This run uses the ASAP7 PDK with modified .lib files. The gates' delay, capacitance and power values were changed, so the results differ from those of the original ASAP7. The other PDK files (.lef, .gds, wire RC) are unchanged.

$ cat src/rtl/microwave_controller.sv
// rtl/microwave_controller.sv - microwave sequencing FSM: keypad entry, cook/pause/done, timer load and clear
module microwave_controller #(
  parameter int MAX_DIGITS  = 3,
  parameter int BEEP_CYCLES = 3,
  parameter int DIGIT_W     = 4
) (
  input  logic               clock,
  input  logic               reset_n,
  input  logic               key_valid,
  input  logic [DIGIT_W-1:0] key_digit,
  input  logic               start,
  input  logic               stop_clear,
  input  logic               door_closed,
  input  logic               timer_zero,
  output logic               load_en,
  output logic [DIGIT_W-1:0] load_digit,
  output logic               count_en,
  output logic               timer_clear_n,
  output logic               mag_on,
  output logic               beep,
  output logic [2:0]         state
);

  localparam logic [2:0] S_IDLE  = 3'd0;
  localparam logic [2:0] S_ENTRY = 3'd1;
  localparam logic [2:0] S_COOK  = 3'd2;
  localparam logic [2:0] S_PAUSE = 3'd3;
  localparam logic [2:0] S_DONE  = 3'd4;

  localparam int CNT_W  = $clog2(MAX_DIGITS + 1);
  localparam int BEEP_W = $clog2(BEEP_CYCLES + 1);

  logic [2:0]         r_state;
  logic [CNT_W-1:0]   r_digit_cnt;
  logic [BEEP_W-1:0]  r_beep_cnt;
  logic               r_load_en;
  logic [DIGIT_W-1:0] r_load_digit;
  logic               r_clear_n;
  logic               w_digit_ok;

  // Keypad entry is allowed regardless of door position; only the count limit and BCD range gate it.
  assign w_digit_ok = key_valid && (key_digit <= DIGIT_W'(9)) &&
                      (r_digit_cnt < CNT_W'(MAX_DIGITS));

  always_ff @(posedge clock) begin
    if (!reset_n) begin
      r_state      <= S_IDLE;
      r_digit_cnt  <= '0;
      r_beep_cnt   <= '0;
      r_load_en    <= 1'b0;
      r_load_digit <= '0;
      r_clear_n    <= 1'b1;
    end else begin
      r_load_en <= 1'b0;
      r_clear_n <= 1'b1;
      case (r_state)
        S_IDLE, S_ENTRY: begin
          if (stop_clear) begin
            r_clear_n   <= 1'b0;
            r_digit_cnt <= '0;
            r_state     <= S_IDLE;
          end else if (start && r_state == S_ENTRY) begin
            if (door_closed && !timer_zero) r_state <= S_COOK;
          end else if (!start && w_digit_ok) begin
            r_load_en    <= 1'b1;
            r_load_digit <= key_digit;
            r_digit_cnt  <= r_digit_cnt + CNT_W'(1);
            r_state      <= S_ENTRY;
          end
        end
        S_COOK: begin
          if (stop_clear || !door_closed) r_state <= S_PAUSE;
          else if (timer_zero)            r_state <= S_DONE;
        end
        S_PAUSE: begin
          if (stop_clear) begin
            r_clear_n   <= 1'b0;
            r_digit_cnt <= '0;
            r_state     <= S_IDLE;
          end else if (start && door_closed) begin
            r_state <= S_COOK;
          end
        end
        S_DONE: begin
          if (stop_clear) begin
            r_clear_n   <= 1'b0;
            r_digit_cnt <= '0;
            r_beep_cnt  <= '0;
            r_state     <= S_IDLE;
          end else if (r_beep_cnt == BEEP_W'(BEEP_CYCLES - 1)) begin
            r_digit_cnt <= '0;
            r_beep_cnt  <= '0;
            r_state     <= S_IDLE;
          end else begin
            r_beep_cnt <= r_beep_cnt + BEEP_W'(1);
          end
        end
        default: r_state <= S_IDLE;
      endcase
    end
  end

  assign count_en      = (r_state == S_COOK);
  assign mag_on        = (r_state == S_COOK);
  assign beep          = (r_state == S_DONE);
  assign load_en       = r_load_en;
  assign load_digit    = r_load_digit;
  assign timer_clear_n = r_clear_n;
  assign state         = r_state;

endmodule

$ cat config.mk
export PLATFORM = asap7
export DESIGN_NAME = microwave_controller
export DESIGN_NICKNAME = d
export VERILOG_FILES = /design/src/rtl/microwave_controller.sv
export SDC_FILE = /design/constraint.sdc
export NUM_CORES = 1
export LEC_CHECK = 0
export BUFFER_PORTS_ARGS = -buffer_cell BUFx4_ASAP7_75t_R
export CAP_MARGIN = 40
export CORE_MARGIN = 1.2
export CORE_UTILIZATION = 50
export CORNER = WC
export CTS_CLUSTER_SIZE = 24
export DETAILED_ROUTE_END_ITERATION = 10
export HOLD_SLACK_MARGIN = 2.0
export PLACE_DENSITY = 0.76
export SLEW_MARGIN = 25
export SYNTH_ARGS = -nofsm -noshare
export SYNTH_HDL_FRONTEND = slang
export SYNTH_SLANG_ARGS = --single-unit
export WC_NLDM_LIB_FILES = /design/modified/asap7sc7p5t_AO_RVT_SS_nldm_211120.lib /design/modified/asap7sc7p5t_INVBUF_RVT_SS_nldm_220122.lib /design/modified/asap7sc7p5t_OA_RVT_SS_nldm_211120.lib /design/modified/asap7sc7p5t_SIMPLE_RVT_SS_nldm_211120.lib /design/modified/asap7sc7p5t_SEQ_RVT_SS_nldm_220123.lib
$ cat constraint.sdc
# times in ps, capacitances in fF
create_clock -name clock -period 640 [get_ports clock]
set_clock_uncertainty 20 [all_clocks]
set_input_delay 64 -clock clock [delete_from_list [all_inputs] [get_ports clock]]
set_output_delay 64 -clock clock [all_outputs]
set_load 3 [all_outputs]
$ cat asap7_excerpts/config.mk
# Some lines of asap7/config.mk
# A value set with ?= is a default, which the design's own settings replace.
export DONT_USE_CELLS          = *x1p*_ASAP7* *xp*_ASAP7*
export DONT_USE_CELLS          += SDF* ICG*
export IO_PLACER_H             ?= M4
export IO_PLACER_V             ?= M5
export MIN_ROUTING_LAYER       ?= M2
export MIN_CLK_ROUTING_LAYER   ?= M4
export MAX_ROUTING_LAYER       ?= M7
$ cat asap7_excerpts/tech.lef
# Some lines of asap7/lef/asap7_tech_1x_201209.lef
LAYER M2
  TYPE ROUTING ;
  DIRECTION HORIZONTAL ;
  WIDTH 0.018 ;
  PITCH 0.045 0.036 ;
END M2
LAYER M3
  TYPE ROUTING ;
  DIRECTION VERTICAL ;
  PITCH 0.036 ;
  WIDTH 0.018 ;
END M3
LAYER M4
  TYPE ROUTING ;
  DIRECTION HORIZONTAL ;
  PITCH 0.048 ;
  WIDTH 0.024 ;
END M4
LAYER M5
  TYPE ROUTING ;
  DIRECTION VERTICAL ;
  PITCH 0.048 ;
  WIDTH 0.024 ;
END M5
LAYER M6
  TYPE ROUTING ;
  DIRECTION HORIZONTAL ;
  PITCH 0.064 ;
  WIDTH 0.032 ;
END M6
LAYER M7
  TYPE ROUTING ;
  DIRECTION VERTICAL ;
  PITCH 0.064 ;
  WIDTH 0.032 ;
  TYPE ROUTING ;
  DIRECTION VERTICAL ;
END M7
# Some lines of asap7/lef/asap7sc7p5t_28_R_1x_220121a.lef
SITE asap7sc7p5t
  CLASS CORE ;
  SIZE 0.054 BY 0.270 ;
END asap7sc7p5t
$ cat asap7_excerpts/setRC.tcl
# Some lines of asap7/setRC.tcl
# kohm/um and fF/um, for estimates until the routed wires are extracted.
set_layer_rc -layer M2 -resistance 4.62311E-02 -capacitance 1.84542E-01
set_layer_rc -layer M3 -resistance 3.63251E-02 -capacitance 1.53955E-01
set_layer_rc -layer M4 -resistance 2.03083E-02 -capacitance 1.89434E-01
set_layer_rc -layer M5 -resistance 1.93005E-02 -capacitance 1.71593E-01
set_layer_rc -layer M6 -resistance 1.18619E-02 -capacitance 1.76146E-01
set_layer_rc -layer M7 -resistance 1.25311E-02 -capacitance 1.47030E-01
set_wire_rc -signal -resistance 3.23151E-02 -capacitance 1.73323E-01
set_wire_rc -clock -resistance 5.13971E-02 -capacitance 1.44549E-01
$ cat asap7_excerpts/modified/cells.lib
/* Modified .lib (not the original ASAP7 values) */
/* Excerpt of the modified library that the flow read. Cells: for some kinds of gate, the type with
   the most instances after synthesis (run 1). Some cells of the worst setup path after synthesis
   (run 1) are included. Some of that path's arcs have their delay table, with only the index points
   near the path's slews and loads. Further tables are examples, with their first few index points
   only. Units and nominal conditions, the same in each file, are given once. Other cells,
   attributes and tables are omitted. */
/* /design/modified/asap7sc7p5t_AO_RVT_SS_nldm_211120.lib (modified) */
library (asap7sc7p5t_AO_RVT_SS_nldm_211120) {
  delay_model : table_lookup;
  capacitive_load_unit (1,ff);
  leakage_power_unit : "1pW";
  time_unit : "1ps";
  voltage_unit : "1V";
  nom_voltage : 0.63;
  lu_table_template (delay_template_7x7_x1) {
    variable_1 : input_net_transition;
    variable_2 : total_output_net_capacitance;
  }
  cell (AO21x1_ASAP7_75t_R) {
    area : 0.08748;
    leakage_power () {
      value : 2090.2;
    }
    pin (Y) {
      direction : output;
      function : "(A1 * A2) + (B)";
      max_capacitance : 46.08;
      timing () {
        related_pin : "A1";
        timing_sense : positive_unate;
        timing_type : combinational;
        cell_rise (delay_template_7x7_x1) {
          index_1 ("5, 10");
          index_2 ("0.72, 1.44");
          values ( \
            "24.2851, 29.4528", \
            "25.5278, 30.6986" \
          );
        }
      }
    }
    pin (A1) {
      direction : input;
      capacitance : 0.43733;
      rise_capacitance : 0.43733;
      fall_capacitance : 0.431001;
    }
    pin (A2) {
      direction : input;
      capacitance : 0.449014;
      rise_capacitance : 0.448812;
      fall_capacitance : 0.449014;
    }
    pin (B) {
      direction : input;
      capacitance : 0.44977;
      rise_capacitance : 0.44654;
      fall_capacitance : 0.44977;
    }
  }
}
/* /design/modified/asap7sc7p5t_INVBUF_RVT_SS_nldm_220122.lib (modified) */
library (asap7sc7p5t_INVBUF_RVT_SS_nldm_211120) {
  lu_table_template (delay_template_7x7_x1) {
    variable_1 : input_net_transition;
    variable_2 : total_output_net_capacitance;
  }
  cell (BUFx2_ASAP7_75t_R) {
    area : 0.0729;
    leakage_power () {
      value : 2225.36;
    }
    pin (Y) {
      direction : output;
      function : "A";
      max_capacitance : 92.16;
    }
    pin (A) {
      direction : input;
      capacitance : 0.5065;
      rise_capacitance : 0.5065;
      fall_capacitance : 0.506375;
    }
  }
  cell (BUFx6f_ASAP7_75t_R) {
    area : 0.1458;
    pin (Y) {
      direction : output;
      function : "A";
      max_capacitance : 184.32;
      timing () {
        related_pin : "A";
        timing_sense : positive_unate;
        timing_type : combinational;
        cell_rise (delay_template_7x7_x1) {
          index_1 ("20, 40, 80");
          index_2 ("2.88, 5.76");
          values ( \
            "28.4384, 32.5327", \
            "35.6204, 39.6886", \
            "45.7399, 50.0201" \
          );
        }
      }
    }
    pin (A) {
      direction : input;
      capacitance : 1.11924;
      rise_capacitance : 1.11924;
      fall_capacitance : 1.11802;
    }
  }
  cell (INVx1_ASAP7_75t_R) {
    area : 0.04374;
    leakage_power () {
      value : 1074.88;
    }
    pin (Y) {
      direction : output;
      function : "!A";
      max_capacitance : 46.08;
      timing () {
        related_pin : "A";
        timing_sense : negative_unate;
        timing_type : combinational;
        cell_rise (delay_template_7x7_x1) {
          index_1 ("5, 10");
          index_2 ("0.72, 1.44, 2.88");
          values ( \
            "11.8239, 17.4017, 28.4157", \
            "13.9295, 19.5459, 30.5724" \
          );
        }
      }
    }
    pin (A) {
      direction : input;
      capacitance : 0.561403;
      rise_capacitance : 0.561403;
      fall_capacitance : 0.560769;
    }
  }
}
/* /design/modified/asap7sc7p5t_OA_RVT_SS_nldm_211120.lib (modified) */
library (asap7sc7p5t_OA_RVT_SS_nldm_211120) {
  lu_table_template (delay_template_7x7_x1) {
    variable_1 : input_net_transition;
    variable_2 : total_output_net_capacitance;
  }
  power_lut_template (power_template_7x7_x1) {
    variable_1 : input_transition_time;
    variable_2 : total_output_net_capacitance;
  }
  cell (OA211x2_ASAP7_75t_R) {
    area : 0.11664;
    leakage_power () {
      value : 3411.97;
    }
    pin (Y) {
      direction : output;
      function : "(A1 * B * C) + (A2 * B * C)";
      max_capacitance : 92.16;
      internal_power () {
        related_pin : "C";
        when : "(!A1 * A2 * B)";
        rise_power (power_template_7x7_x1) {
          index_1 ("5, 10, 20");
          index_2 ("1.44, 2.88");
          values ( \
            "0.136994, 0.140584", \
            "0.13635, 0.13995", \
            "0.135215, 0.139102" \
          );
        }
      }
    }
    pin (A1) {
      direction : input;
      capacitance : 0.36654;
      rise_capacitance : 0.364544;
      fall_capacitance : 0.36654;
    }
    pin (A2) {
      direction : input;
      capacitance : 0.389936;
      rise_capacitance : 0.389936;
      fall_capacitance : 0.389572;
    }
    pin (B) {
      direction : input;
      capacitance : 0.295603;
      rise_capacitance : 0.295603;
      fall_capacitance : 0.291547;
    }
    pin (C) {
      direction : input;
      capacitance : 0.303876;
      rise_capacitance : 0.303876;
      fall_capacitance : 0.298298;
    }
  }
  cell (OA21x2_ASAP7_75t_R) {
    area : 0.10206;
    pin (Y) {
      direction : output;
      function : "(A1 * B) + (A2 * B)";
      max_capacitance : 92.16;
      timing () {
        related_pin : "A2";
        timing_sense : positive_unate;
        timing_type : combinational;
        cell_fall (delay_template_7x7_x1) {
          index_1 ("5, 10");
          index_2 ("1.44, 2.88");
          values ( \
            "46.8969, 53.7188", \
            "48.3898, 55.2194" \
          );
        }
      }
    }
    pin (A1) {
      direction : input;
      capacitance : 0.415534;
      rise_capacitance : 0.411748;
      fall_capacitance : 0.415534;
    }
    pin (A2) {
      direction : input;
      capacitance : 0.439768;
      rise_capacitance : 0.439768;
      fall_capacitance : 0.439137;
    }
    pin (B) {
      direction : input;
      capacitance : 0.430602;
      rise_capacitance : 0.430602;
      fall_capacitance : 0.425693;
    }
  }
}
/* /design/modified/asap7sc7p5t_SIMPLE_RVT_SS_nldm_211120.lib (modified) */
library (asap7sc7p5t_SIMPLE_RVT_SS_nldm_211120) {
  lu_table_template (delay_template_7x7_x1) {
    variable_1 : input_net_transition;
    variable_2 : total_output_net_capacitance;
  }
  power_lut_template (power_template_7x7_x1) {
    variable_1 : input_transition_time;
    variable_2 : total_output_net_capacitance;
  }
  cell (AND3x1_ASAP7_75t_R) {
    area : 0.08748;
    leakage_power () {
      value : 1341.94;
    }
    pin (Y) {
      direction : output;
      function : "(A * B * C)";
      max_capacitance : 46.08;
      timing () {
        related_pin : "A";
        timing_sense : positive_unate;
        timing_type : combinational;
        cell_rise (delay_template_7x7_x1) {
          index_1 ("5, 10, 20");
          index_2 ("0.72, 1.44");
          values ( \
            "35.9229, 42.4578", \
            "37.2789, 43.7753", \
            "40.3871, 46.9026" \
          );
        }
      }
      internal_power () {
        related_pin : "C";
        rise_power (power_template_7x7_x1) {
          index_1 ("5, 10, 20");
          index_2 ("0.72, 1.44, 2.88");
          values ( \
            "0.0799633, 0.0829348, 0.0859901", \
            "0.078055, 0.0809604, 0.0840127", \
            "0.0753967, 0.0781182, 0.081105" \
          );
        }
      }
    }
    pin (A) {
      direction : input;
      capacitance : 0.592561;
      rise_capacitance : 0.59081;
      fall_capacitance : 0.592561;
    }
    pin (B) {
      direction : input;
      capacitance : 0.552024;
      rise_capacitance : 0.552024;
      fall_capacitance : 0.542143;
    }
    pin (C) {
      direction : input;
      capacitance : 0.55117;
      rise_capacitance : 0.55117;
      fall_capacitance : 0.53938;
    }
  }
  cell (NAND2x1_ASAP7_75t_R) {
    area : 0.08748;
    leakage_power () {
      value : 1264.68;
    }
    pin (Y) {
      direction : output;
      function : "(!A) + (!B)";
      max_capacitance : 46.08;
      timing () {
        related_pin : "B";
        timing_sense : negative_unate;
        timing_type : combinational;
        cell_rise (delay_template_7x7_x1) {
          index_1 ("20, 40");
          index_2 ("0.72, 1.44");
          values ( \
            "20.0047, 25.4445", \
            "26.3403, 33.502" \
          );
        }
      }
    }
    pin (A) {
      direction : input;
      capacitance : 0.878654;
      rise_capacitance : 0.878654;
      fall_capacitance : 0.847799;
    }
    pin (B) {
      direction : input;
      capacitance : 0.878222;
      rise_capacitance : 0.878134;
      fall_capacitance : 0.878222;
    }
  }
  cell (NOR2x1_ASAP7_75t_R) {
    area : 0.08748;
    leakage_power () {
      value : 1393.11;
    }
    pin (Y) {
      direction : output;
      function : "(!A * !B)";
      max_capacitance : 46.08;
      timing () {
        related_pin : "A";
        timing_sense : negative_unate;
        timing_type : combinational;
        cell_rise (delay_template_7x7_x1) {
          index_1 ("5, 10, 20");
          index_2 ("0.72, 1.44, 2.88");
          values ( \
            "13.8053, 18.4089, 27.5156", \
            "15.421, 20.0588, 29.2029", \
            "18.2182, 22.8906, 32.0904" \
          );
        }
      }
    }
    pin (A) {
      direction : input;
      capacitance : 0.846185;
      rise_capacitance : 0.821783;
      fall_capacitance : 0.846185;
    }
    pin (B) {
      direction : input;
      capacitance : 0.860089;
      rise_capacitance : 0.860089;
      fall_capacitance : 0.858538;
    }
  }
  cell (OR4x1_ASAP7_75t_R) {
    area : 0.10206;
    leakage_power () {
      value : 1311.85;
    }
    pin (Y) {
      direction : output;
      function : "(A) + (B) + (C) + (D)";
      max_capacitance : 46.08;
    }
    pin (A) {
      direction : input;
      capacitance : 0.45981;
      rise_capacitance : 0.45981;
      fall_capacitance : 0.457471;
    }
    pin (B) {
      direction : input;
      capacitance : 0.4232;
      rise_capacitance : 0.417889;
      fall_capacitance : 0.4232;
    }
    pin (C) {
      direction : input;
      capacitance : 0.419858;
      rise_capacitance : 0.413296;
      fall_capacitance : 0.419858;
    }
    pin (D) {
      direction : input;
      capacitance : 0.435705;
      rise_capacitance : 0.427692;
      fall_capacitance : 0.435705;
    }
  }
  cell (OR5x1_ASAP7_75t_R) {
    area : 0.11664;
    pin (Y) {
      direction : output;
      function : "(A) + (B) + (C) + (D) + (E)";
      max_capacitance : 46.08;
      timing () {
        related_pin : "E";
        timing_sense : positive_unate;
        timing_type : combinational;
        cell_fall (delay_template_7x7_x1) {
          index_1 ("40, 80, 160");
          index_2 ("0.72, 1.44");
          values ( \
            "99.8357, 109.037", \
            "106.565, 115.731", \
            "114.559, 124.173" \
          );
        }
      }
    }
    pin (A) {
      direction : input;
      capacitance : 0.400938;
      rise_capacitance : 0.400938;
      fall_capacitance : 0.39921;
    }
    pin (B) {
      direction : input;
      capacitance : 0.360833;
      rise_capacitance : 0.355657;
      fall_capacitance : 0.360833;
    }
    pin (C) {
      direction : input;
      capacitance : 0.359551;
      rise_capacitance : 0.352813;
      fall_capacitance : 0.359551;
    }
    pin (D) {
      direction : input;
      capacitance : 0.360613;
      rise_capacitance : 0.352677;
      fall_capacitance : 0.360613;
    }
    pin (E) {
      direction : input;
      capacitance : 0.391486;
      rise_capacitance : 0.382729;
      fall_capacitance : 0.391486;
    }
  }
}
/* /design/modified/asap7sc7p5t_SEQ_RVT_SS_nldm_220123.lib (modified) */
library (asap7sc7p5t_SEQ_RVT_SS_nldm_220123) {
  lu_table_template (delay_template_7x7) {
    variable_1 : input_net_transition;
    variable_2 : total_output_net_capacitance;
  }
  power_lut_template (passive_power_template_7x1) {
    variable_1 : input_transition_time;
  }
  cell (DFFHQNx1_ASAP7_75t_R) {
    area : 0.2916;
    leakage_power () {
      value : 3809.37;
    }
    pin (QN) {
      direction : output;
      function : "IQN";
      max_capacitance : 46.08;
      timing () {
        related_pin : "CLK";
        timing_sense : non_unate;
        timing_type : rising_edge;
        cell_rise (delay_template_7x7) {
          index_1 ("5, 10, 20");
          index_2 ("0.72, 1.44, 2.88");
          values ( \
            "67.5156, 75.004, 87.2659", \
            "69.2865, 76.7698, 89.0374", \
            "72.8931, 80.3716, 92.6346" \
          );
        }
      }
    }
    pin (CLK) {
      direction : input;
      capacitance : 0.464504;
      rise_capacitance : 0.46443;
      fall_capacitance : 0.464504;
      internal_power () {
        when : "(!D * !QN)";
        fall_power (passive_power_template_7x1) {
          index_1 ("5, 10, 20");
          values ( \
            "0.401659, 0.399787, 0.396141" \
          );
        }
      }
    }
    pin (D) {
      direction : input;
      capacitance : 0.545715;
      rise_capacitance : 0.545715;
      fall_capacitance : 0.539403;
    }
    ff (IQN,IQNN) {
      clocked_on : "CLK";
      next_state : "!D";
    }
  }
}
Results with the modified .lib:
**Word-level counts from Yosys, hierarchy flattened**

Index checks and enable logic that the tools add are counted.

- Bits in registers: 13
- Output and inout port bits: 12
- Logic and storage cells: 68

- Add/subtract/negate cells: 2
- Order comparisons: 2
- Eq/ne operators: 13
- Multiplexer cells: 22
- Bitwise logic cells: 4
- Reductions and logical operators: 19

Operator list:

| operator | count |
|---|---|
| 3-bit two-way mux | 10 |
| 2-bit two-way mux | 8 |
| 3-bit one-hot mux with 4 select lines | 1 |
| 5-bit AND reduction | 2 |
| 3-bit != test, second input constant | 3 |
| 4-bit != test, second input constant | 2 |
| 4-bit OR reduction | 2 |
| 3-bit by 2-bit equality test with 1-bit output, second input constant | 2 |
| 1-bit logical AND | 6 |
| 3-bit by 2-bit != test with 1-bit output, second input constant | 2 |
| 2-bit one-hot mux with 3 select lines | 1 |
| 2-bit by 1-bit adder with 2-bit output, second input constant | 2 |
| 4-bit <= comparator, second input constant | 1 |
| 1-bit inverter | 4 |
| 4-bit AND reduction | 1 |
| 3-bit by 1-bit equality test with 1-bit output, second input constant | 1 |
| 3-bit equality test, second input constant | 1 |
| 1-bit logical NOT | 3 |
| 3-bit logical NOT | 1 |
| 3-bit nonzero test | 1 |
| 2-bit equality test, second input constant | 1 |
| 2-bit < comparator, second input constant | 1 |
| 1-bit two-way mux | 2 |
| 2-bit != test, second input constant | 1 |
| 3 further kinds | 3 |

**Longest topological paths before layout**

Gate-level depths: netlist (run 1).

- Depth in word-level cells: 8
- Gate-level depth with buffers: 7
- Gate-level depth less buffers: 5

**Least setup slack after synthesis (run 1)**

Ideal clock, no wire load.

- Kind: input-to-reg
- From: input key_digit[2]
- To: register r_load_digit[0] (netlist: load_digit[0])
- Library setup time: 26.6 ps
- Arrival: 442.9 ps
- Data required time: 593.4 ps
- Slack: 150.5 ps
- Stages on the path: 7
- Path buffers: 2
- Cell sequence: OA21x2 > OR4x1 > OR5x1 > BUFx6f > NAND2x1 > OA211x2 > BUFx6f

- Cells in the longest elaborated chain, start to end: 5

Ends and longest elaborated chain:

| what | line | text |
|---|---|---|
| from (decl) | 10 | `input logic [DIGIT_W-1:0] key_digit,` |
| 4-bit <= comparator | 42 | `assign w_digit_ok = key_valid && (key_digit <= DIGIT_W'(9)) &&` |
| 1-bit logical AND (2 in series) | 42 |  |
| 1-bit logical AND | 64 | `end else if (!start && w_digit_ok) begin` |
| 4-bit AND reduction (no line) | n/a |  |
| to (signal assigned) | 66 | `r_load_digit <= key_digit;` |
| to (decl) | 37 | `logic [DIGIT_W-1:0] r_load_digit;` |

No other way between the ends.
A chain may end at the register's enable or synchronous reset.

**Worst setup path after layout (run 1)**

- From: register r_digit_cnt[0]
- To: register r_load_digit[2] (netlist: load_digit[2])

- Cells in the longest elaborated chain, start to end: 4

Ends and longest elaborated chain:

| what | line | text |
|---|---|---|
| from (decl) | 34 | `logic [CNT_W-1:0] r_digit_cnt;` |
| from (signal assigned) | 67 | `r_digit_cnt <= r_digit_cnt + CNT_W'(1);` |
| 2-bit < comparator | 43 | `(r_digit_cnt < CNT_W'(MAX_DIGITS));` |
| 1-bit logical AND | 42 |  |
| 1-bit logical AND | 64 |  |
| 4-bit AND reduction (no line) | n/a |  |

No other way between the ends.

**Use of the excerpt's cells after synthesis (run 1)**

Cells by type:

| cell | count | area of all instances (sq um) |
|---|---|---|
| DFFHQNx1 | 13 | 3.791 |
| INVx1 | 13 | 0.569 |
| BUFx2 | 9 | 0.656 |
| AND3x1 | 8 | 0.700 |
| OA211x2 | 7 | 0.816 |
| NAND2x1 | 7 | 0.612 |
| OR4x1 | 6 | 0.612 |
| BUFx6f | 5 | 0.729 |
| OA21x2 | 5 | 0.510 |
| NOR2x1 | 4 | 0.350 |
| AO21x1 | 3 | 0.262 |
| OR5x1 | 2 | 0.233 |
| types not in the excerpt (12) | 21 | 2.508 |
| all cells | 103 | 12.349 |

**Worst setup path after synthesis (run 1), arc by arc**

Ideal clock, no wire load.

- Kind: input-to-reg
- Arrival at the input port: 64.0 ps

Arc by arc:

| cell | timing arc | edges | slew at the input (ps) | fanout | output load (fF) | arc delay (ps) | output arrival (ps) |
|---|---|---|---|---|---|---|---|
| OA21x2 | A2->Y | fall->fall | 0.0 | 1 | 0.44 | 40.7 | 104.7 |
| OR4x1 | D->Y | fall->fall | 16.6 | 3 | 1.88 | 89.1 | 193.7 |
| OR5x1 | E->Y | fall->fall | 44.8 | 1 | 1.12 | 105.7 | 299.5 |
| BUFx6f | A->Y | fall->fall | 40.2 | 10 | 6.81 | 43.8 | 343.2 |
| NAND2x1 | B->Y | fall->rise | 21.0 | 1 | 0.30 | 17.1 | 360.3 |
| OA211x2 | B->Y | rise->rise | 25.1 | 1 | 1.12 | 55.2 | 415.5 |
| BUFx6f | A->Y | rise->rise | 26.3 | 1 | 0.55 | 27.4 | 442.9 |

- Arrival: 442.9 ps
- Data required time: 593.4 ps
- Slack: 150.5 ps

Results with the modified .lib:
==> impl_metrics.toml, run 1 <==
[setup_path]
cp.arrival_ps = 542
critPathKind = "reg2reg"
cp_num_buf_inv = 0
worst_path_max_delay_cell = "OR5x1"
required_ps = 666
path_max_fanout = 10
critical_path.endpoint_type = "register"
cp_top_family = "simple AND/OR/NAND/NOR gates"
crit_chain = "NOR2x1 > OR4x1 > OR5x1 > NAND2x1 > OA211x2"
slowest_delay_ps = 162
start_kind = "register"

[power_and_ir_drop]
intPower_mw = 0.03533
switching_share_pct = 31.68
irDropWorstVdd_mv = 1.547
combPwrFrac_pct = 38.5
p_sw_mw = 0.01649
p_per_area_nw_per_um2 = 3603
cellLeakagePower_nw = 234.5
p_clk_share_pct = 22.9
power_frac_seq_pct = 38.7

[synthesis]
netlist_area_um2 = 12.35
synth_comb_area_leader = "simple AND/OR/NAND/NOR gates"
synth_cell_types = 24
synth_compound_area_share_pct = 21.37
synthCells = 103
synth_seq_area_share_pct = 30.70
ys_warn_count = 1
synth-adder-area-share_pct = 0
syn_nets = 114
yosys.area_share.simple_pct = 29.75
synthXorXnorAreaFrac_pct = 0
avgSynthCellArea_um2 = 0.1199
ys_seq_elements = 13

[timing]
setup-tns-final_ps = 0
setup_viol = 0
drv_slew = 0
relSlewSlack_pct = 50.99
finalHoldViolCount = 0
period_needed_ps = 516.5
fmax_mhz = 1936
whs_ps = 25.94
fin_crit_sh_pct = 80.70
rsz0062_at_grt = "no"
worst_pin_slew_ps = 156.8

[die]
die_w_um = 7.369
coreArea_um2 = 22.56
ios = 23
fp-row-count = 17
die_area_um2 = 54.30
die_height_um = 7.369
initial_core_util_pct = 54.75

[status]
outcome = "finished, final reports clean"

[route]
first_pass_iters = 2
wl_um = 225
detailedRoute.firstIterationViolations = 43
vias_per_cell = 6.282
drc = 0
vias = 936
wl_per_cell_um = 1.510
postRouteAntennaNets = 0

[cts]
holdBufCountCts = 0
post-cts-setup-buffer-count = 0
cts.sinks = 13
clk_pin_slew_ps = 44
cts_resized = 0
cts_tree = "done"
insertion_delay_ps = 69
root_buffer = "BUFx2"
numCtsBuffers = 3
htree_levels = 1
cts_buffer_depth = 2

[cells_and_area]
layout_commonest_cell = "BUFx4"
layout_common_cells = "BUFx4, INVx1, DFFHQNx1"
fin_area_um2 = 14.45
syn_to_final_growth_pct = 17.00
drive_gt1_share_pct = 42.61
diodes = 0
final_nets = 127

[global_route]
grt_pass1_wl_um = 367
grt_max_degree = 12
overflow = 0
grt_util_all_layers_pct = 5.515
grt_pass1_vias = 892

[placement]
dpl_cell_area_um2 = 14.16
io_buffers = 22
place_hpwl_um = 177.5
place.gp.congestion = 0.4842

[worst_hold_path]
min_path_type = "in2reg"

[job]
maxCapViolations = 0
[cell usage after synthesis (all sizes together)]
cell type / n / area, um^2
AND4: 2 / 0.2041
OAI21: 1 / 0.1166
OA211: 7 / 0.8165
NOR3: 1 / 0.1604
AND3: 8 / 0.6998
NAND3: 1 / 0.1604
NOR2: 4 / 0.3499
AO21: 3 / 0.2624
DFFHQN: 13 / 3.791
BUF: 15 / 1.502
OR5: 2 / 0.2333
AND2: 6 / 0.5249
AOI221: 2 / 0.4082
AO31: 1 / 0.2333
INV: 16 / 0.7436
AO221: 1 / 0.1458
AND5: 1 / 0.1166
AOI22: 1 / 0.1458
OR4: 6 / 0.6124
NAND2: 7 / 0.6124
OA21: 5 / 0.5103
[metal layers]
metal	vias to the layer above	global-route usage (%)	routed length (um)
M1	372	-	-
M7	-	0	0
M6	0	0	0
M4	21	2.073	15
M2	489	11.46	85
M3	54	10.37	109
M5	0	3.191	14
[flip-flops by register name (all words and copies together) (netlist names)]
| signal | cells |
|---|---|
| r_beep_cnt | 2 |
| load_en | 1 |
| load_digit | 4 |
| timer_clear_n | 1 |
| r_digit_cnt | 2 |
| state | 3 |
[kinds of logic (layout without fill, tap and decap cells)]
logic type | after synthesis | after routing
DFF | 13 | 13
buffers and inverters | 31 | 43
AOI/OAI and AO/OA | 21 | 21
and+or+nand+nor | 38 | 38
[power by group through the flow]
stage | clock, mW | combinational [mW] | sequential [mW]
after CTS | 0.0120 | 0.0201 | 0.0201
after global routing | 0.0128 | 0.0209 | 0.0202
after global placement | 0 | 0.0199 | 0.0208
final | 0.0119 | 0.0200 | 0.0201
after detailed placement | 0 | 0.0200 | 0.0208
after floorplan | 0 | 0.0171 | 0.0202
[path summary, 6_finish.rpt]
kind	from	endpoint	slack, ps	depth (start not counted)
setup / recovery	r_digit_cnt[0]	load_digit[2]	124	5
hold / removal	reset_n	r_digit_cnt[0]	26	2
setup reg to reg	r_digit_cnt[0]	load_digit[2]	124	5
hold reg to reg	r_digit_cnt[1]	r_digit_cnt[1]	70	1
[cell type report]
type / count / area [um^2]
multi-input cells: 59 / 6.313
well taps: 34 / 0.9914
inverters: 16 / 0.7436
fillers: 128 / 8.106
clock buffers: 4 / 0.2916
flip-flops and latches: 13 / 3.791
repair buffers: 23 / 2.318
[metrics by stage]
stage               instances  power, mW  setup WS (ps)  utilization [%]
floorplan                 103    0.03725          150.5                -
global placement          145    0.04065          96.40            62.77
detailed placement        145    0.04087          92.02            62.77
CTS                       149    0.05220          123.9            64.06
global route              149    0.05398          110.7            64.06
finish                    149    0.05205          123.5            64.06
Note: power is estimated with default switching activity, not from simulation.
==> run 2: changes to the inputs <==
--- a/config.mk
+++ b/config.mk
@@ -5,6 +5,7 @@
 export SDC_FILE = /design/constraint.sdc
 export NUM_CORES = 1
 export LEC_CHECK = 0
+export ABC_AREA = 1
 export BUFFER_PORTS_ARGS = -buffer_cell BUFx4_ASAP7_75t_R
 export CAP_MARGIN = 40
 export CORE_MARGIN = 1.2
@@ -13,7 +14,7 @@
 export CTS_CLUSTER_SIZE = 24
 export DETAILED_ROUTE_END_ITERATION = 10
 export HOLD_SLACK_MARGIN = 2.0
-export PLACE_DENSITY = 0.76
+export PLACE_DENSITY = 0.74
 export SLEW_MARGIN = 25
 export SYNTH_ARGS = -nofsm -noshare
 export SYNTH_HDL_FRONTEND = slang
==> constraint.sdc (replaced) <==
# times in ps, capacitances in fF
create_clock -name clock -period 510 [get_ports clock]
set_clock_uncertainty 20 [all_clocks]
set_input_delay 51 -clock clock [delete_from_list [all_inputs] [get_ports clock]]
set_output_delay 51 -clock clock [all_outputs]
set_load 3 [all_outputs]
Results with the modified .lib:
==> impl_metrics.toml, run 2 <==
[power_and_ir_drop]
irDropWorstVdd_mv = 2.114
cellLeakagePower_nw = 318.3
p_total_mw = 0.05443
p_per_area_nw_per_um2 = 2930

[cells_and_area]
final_core_util_pct = 60.67
syn_to_final_growth_pct = 13.04
diodes = 0
largest_reg_flops = 4
drive_gt1_share_pct = 45.45
layout_common_cells = "INVx1, BUFx4, DFFHQNx1"
final_nets = 155
nFillCells = 182

[global_route]
overflow = 0
grt_max_degree = 12
grt_util_all_layers_pct = 4.961
grt_pass1_wl_um = 436
grt_pass1_vias = 1001

[cts]
htree_levels = 1
cts_tree = "done"
cts.sinks = 13
root_buffer = "BUFx2"
insertion_delay_ps = 68
numCtsBuffers = 3
cts_buffer_depth = 2
cts_resized = 0
clk_pin_slew_ps = 44

[route]
postRouteAntennaNets = 0
drc = 0
wl_um = 239
wl_per_cell_um = 1.306
vias_per_cell = 5.355
vias = 980
first_pass_iters = 2
detailedRoute.firstIterationViolations = 11

[job]
maxCapViolations = 0

[synthesis]
async_flop_share_pct = 0
synth.most_common_cell = "INVx1"
ys_warn_count = 1
netlist_area_um2 = 16.43
avgSynthCellArea_um2 = 0.1294
synth_cell_types = 30
synth_seq_area_share_pct = 23.07
synthTopCellsByArea = "DFFHQNx1, NOR2x2, AOI21x1"
ys_seq_elements = 13
syn_nets = 138
synth_flop_cell = "DFFHQNx1"
synthCells = 127
yosysTopAreaCell = "DFFHQNx1"
yosysTopAreaCellShare_pct = 23.07
synth_commonest_cells = "INVx1, DFFHQNx1, AOI21x1, NOR2x2"

[die]
die_w_um = 8.132
ios = 23
die_area_um2 = 66.13
die_height_um = 8.132
initial_core_util_pct = 53.67
coreArea_um2 = 30.62
fp-row-count = 20

[timing]
fin_crit_sh_pct = 89.76
rsz0062_at_grt = "no"
setup-tns-final_ps = 0
relSlewSlack_pct = 33.08
finalWorstSetupSlack_ps = 52.25
setup_viol = 0
period_needed_ps = 457.8
fmax_mhz = 2185
drv_slew = 0
finalHoldViolCount = 0
worst_pin_slew_ps = 214.1

[setup_path]
crit-reg2reg-launch = "state[2]"
worst_path_max_delay_cell = "DFFHQNx1"
worstRegToRegCells = 5
path_max_fanout = 8
start_kind = "register"
reg2reg_slack_ps = 88
required_ps = 439
r2r_end = "load_digit[3]"
critical_path.endpoint_type = "output pin"
critPathKind = "reg2out"
slowest_delay_ps = 146
cp.arrival_ps = 387
crit_chain = "NAND2x1 > NOR2x1 > BUFx4"

[placement]
place.gp.congestion = 0.4542
io_buffers = 22
dp_slack_ps = 92.38
place_hpwl_um = 210.7

[worst_hold_path]
whs_endpoint = "r_beep_cnt[1]"
min_path_type = "in2reg"
min_from = "stop_clear"
min_path_cells = 3

[status]
outcome = "finished, final reports clean"
run 2: critical path: cells and delay by family, from the launching register on:
family,cells,cell delay [ps]
DFF,1,146
and+or+nand+nor,2,99
buffers and inverters,1,73
run 2: cell families (layout without fill, tap and decap cells):
| group | count (synthesis) | count (layout) | synth area share (%) |
|---|---|---|---|
| DFF | 13 | 13 | 23.07 |
| AOI/OAI and AO/OA | 29 | 29 | 20.59 |
| xor gates and xnor gates | 1 | 1 | 0.9760 |
| buffers and inverters | 37 | 53 | 18.90 |
| and+or+nand+nor | 47 | 47 | 36.47 |
run 2: worst max path at each step:
stage               startpoint       endpoint  slack [ps]  depth (start not counted)
floorplan             state[2]  load_digit[0]         140                          7
global placement      state[2]  load_digit[3]          95                          5
detailed placement    state[2]  load_digit[3]          92                          5
CTS                   state[0]         mag_on          51                          3
global route          state[0]       count_en          34                          3
finish                state[0]         mag_on          52                          3
run 2: repair_timing:
action                                 in CTS  in global routing
setup buffers                               0                  0
endpoints found under the hold margin       0                  1
hold buffers                                0                  1
run 2: cell type report:
type                    instances  area [um^2]  share of cell area [%]
flip-flops and latches         13        3.791                   20.41
repair buffers                 23        2.318                   12.48
inverters                      26        1.473                   7.928
well taps                      40        1.166                   6.279
clock buffers                   4       0.2916                   1.570
multi-input cells              77        9.535                   51.33
run 2: where the power goes:
part           internal [mW]  switching [mW]
Combinational        0.00789         0.00790
Sequential            0.0220         0.00113
Clock                0.00705         0.00812
Total                 0.0370          0.0171
run 2: layer usage:
layer / wire length [um] / vias to the layer above / global-route usage [%]
M1: - / 418 / -
M2: 94 / 506 / 10.45
M3: 106 / 43 / 9.176
M4: 27 / 13 / 3.014
M5: 11 / 0 / 1.700
M6: 0 / 0 / 0
M7: 0 / - / 0
run 2: stage by stage:
stage               hold slack, ps  instance area, um^2  cells
finish                       32.49                18.57    183
global placement             81.42                18.21    178
global route                 30.52                18.57    183
floorplan                    37.52                16.43    127
CTS                          4.004                18.50    182
detailed placement           84.02                18.21    178
==> run 3: changes to the inputs <==
--- a/config.mk
+++ b/config.mk
@@ -11,6 +11,7 @@
 export CORE_MARGIN = 1.2
 export CORE_UTILIZATION = 50
 export CORNER = WC
+export CTS_BUF_LIST = BUFx16f_ASAP7_75t_R
 export CTS_CLUSTER_SIZE = 24
 export DETAILED_ROUTE_END_ITERATION = 10
 export HOLD_SLACK_MARGIN = 2.0
Results with the modified .lib:
==> impl_metrics.toml, run 3 (synthesis results as in run 2) <==
[setup_path]
required_ps = 439
path_max_fanout = 8
critPathKind = "reg2out"
cp.arrival_ps = 367
start_kind = "register"
crit_chain = "NAND2x1 > NOR2x1 > BUFx4"
slowest_delay_ps = 136
critical_path.endpoint_type = "output pin"
worst_path_max_delay_cell = "DFFHQNx1"

[cts]
numCtsBuffers = 3
post-cts-setup-buffer-count = 0
root_buffer = "BUFx16f"
holdBufCountCts = 0
clk_pin_slew_ps = 14
cts_resized = 0
htree_levels = 1
cts.sinks = 13
insertion_delay_ps = 54
cts_buffer_depth = 2
cts_tree = "done"

[timing]
setup_viol = 0
setup-tns-final_ps = 0
finalWorstSetupSlack_ps = 71.87
worst_pin_slew_ps = 213.4
rsz0062_at_grt = "no"
fmax_mhz = 2282
fin_crit_sh_pct = 85.91
drv_slew = 0
period_needed_ps = 438.1
relSlewSlack_pct = 33.32
finalHoldViolCount = 0

[cells_and_area]
syn_to_final_growth_pct = 16.94
fin_area_um2 = 19.22
layout_common_cells = "INVx1, BUFx4, DFFHQNx1"
layout_commonest_cell = "INVx1"
drive_gt1_share_pct = 44.37
largest_reg_flops = 4
diodes = 0
final_nets = 154

[die]
fp-row-count = 20
die_height_um = 8.132
die_w_um = 8.132
initial_core_util_pct = 53.67
die_area_um2 = 66.13
ios = 23
coreArea_um2 = 30.62

[route]
first_pass_iters = 2
drc = 0
wl_um = 247
postRouteAntennaNets = 0
vias = 974
wl_per_cell_um = 1.357
detailedRoute.firstIterationViolations = 7
vias_per_cell = 5.352

[job]
maxCapViolations = 0

[placement]
dp_slack_ps = 92.38
place.gp.congestion = 0.4542
place_hpwl_um = 210.7
io_buffers = 22
dpl_cell_area_um2 = 18.21

[power_and_ir_drop]
p_per_area_nw_per_um2 = 4531
cellLeakagePower_nw = 338.3
irDropWorstVdd_mv = 4.821
p_total_mw = 0.08707

[global_route]
overflow = 0
grt_max_degree = 12
grt_pass1_wl_um = 446
grt_pass1_vias = 1000
grt_util_all_layers_pct = 5.099

[worst_hold_path]
min_path_type = "in2reg"

[status]
outcome = "finished, final reports clean"
-- run 3: changes by cell type in the layout (fill, tap and decap cells not counted), sizes merged --
cell	previous run	this run
INV	26	27
BUF	27	25
-- run 3: path summary, 6_finish.rpt --
check	start	endpoint	slack, ps	cells past startpoint
setup / recovery	state[0]	count_en	72	3
hold / removal	reset_n	load_en	27	2
setup reg to reg	state[2]	state[1]	96	7
hold reg to reg	r_beep_cnt[1]	r_beep_cnt[1]	84	2
-- run 3: final cells by class --
cell class              instances  area [um^2]
fillers                       174        11.40
multi-input cells              77        9.535
flip-flops and latches         13        3.791
repair buffers                 22        2.245
inverters                      26        1.473
well taps                      40        1.166
clock buffers                   3       0.9623
clock inverters                 1      0.04374
-- run 3: routing by layer --
metal	up-vias	track usage (%)	routed length, um
M6	0	0	0
M3	39	9.269	110
M2	506	10.83	97
M5	0	2.078	12
M1	416	-	-
M4	13	2.891	26
M7	-	0	0
-- run 3: power breakdown --
group	leakage, nW	internal, mW	switching [mW]	total (mW)
Clock	25.6	0.0364	0.0110	0.0475
Sequential	41.4	0.0224	0.00113	0.0236
Combinational	271	0.00780	0.00791	0.0160
-- run 3: critical path: cells and delay by family, from the launching register on --
kind,cells,cell delay [ps]
and+or+nand+nor,2,104
DFF,1,136
buffers and inverters,1,73
-- run 3: per-stage QoR --
stage / utilization, % / hold WS, ps / std cells
floorplan: - / 37.52 / 127
global placement: 59.48 / 81.42 / 178
detailed placement: 59.48 / 84.02 / 178
CTS: 62.76 / 27.22 / 182
global route: 62.76 / 27.96 / 182
finish: 62.76 / 27.30 / 182
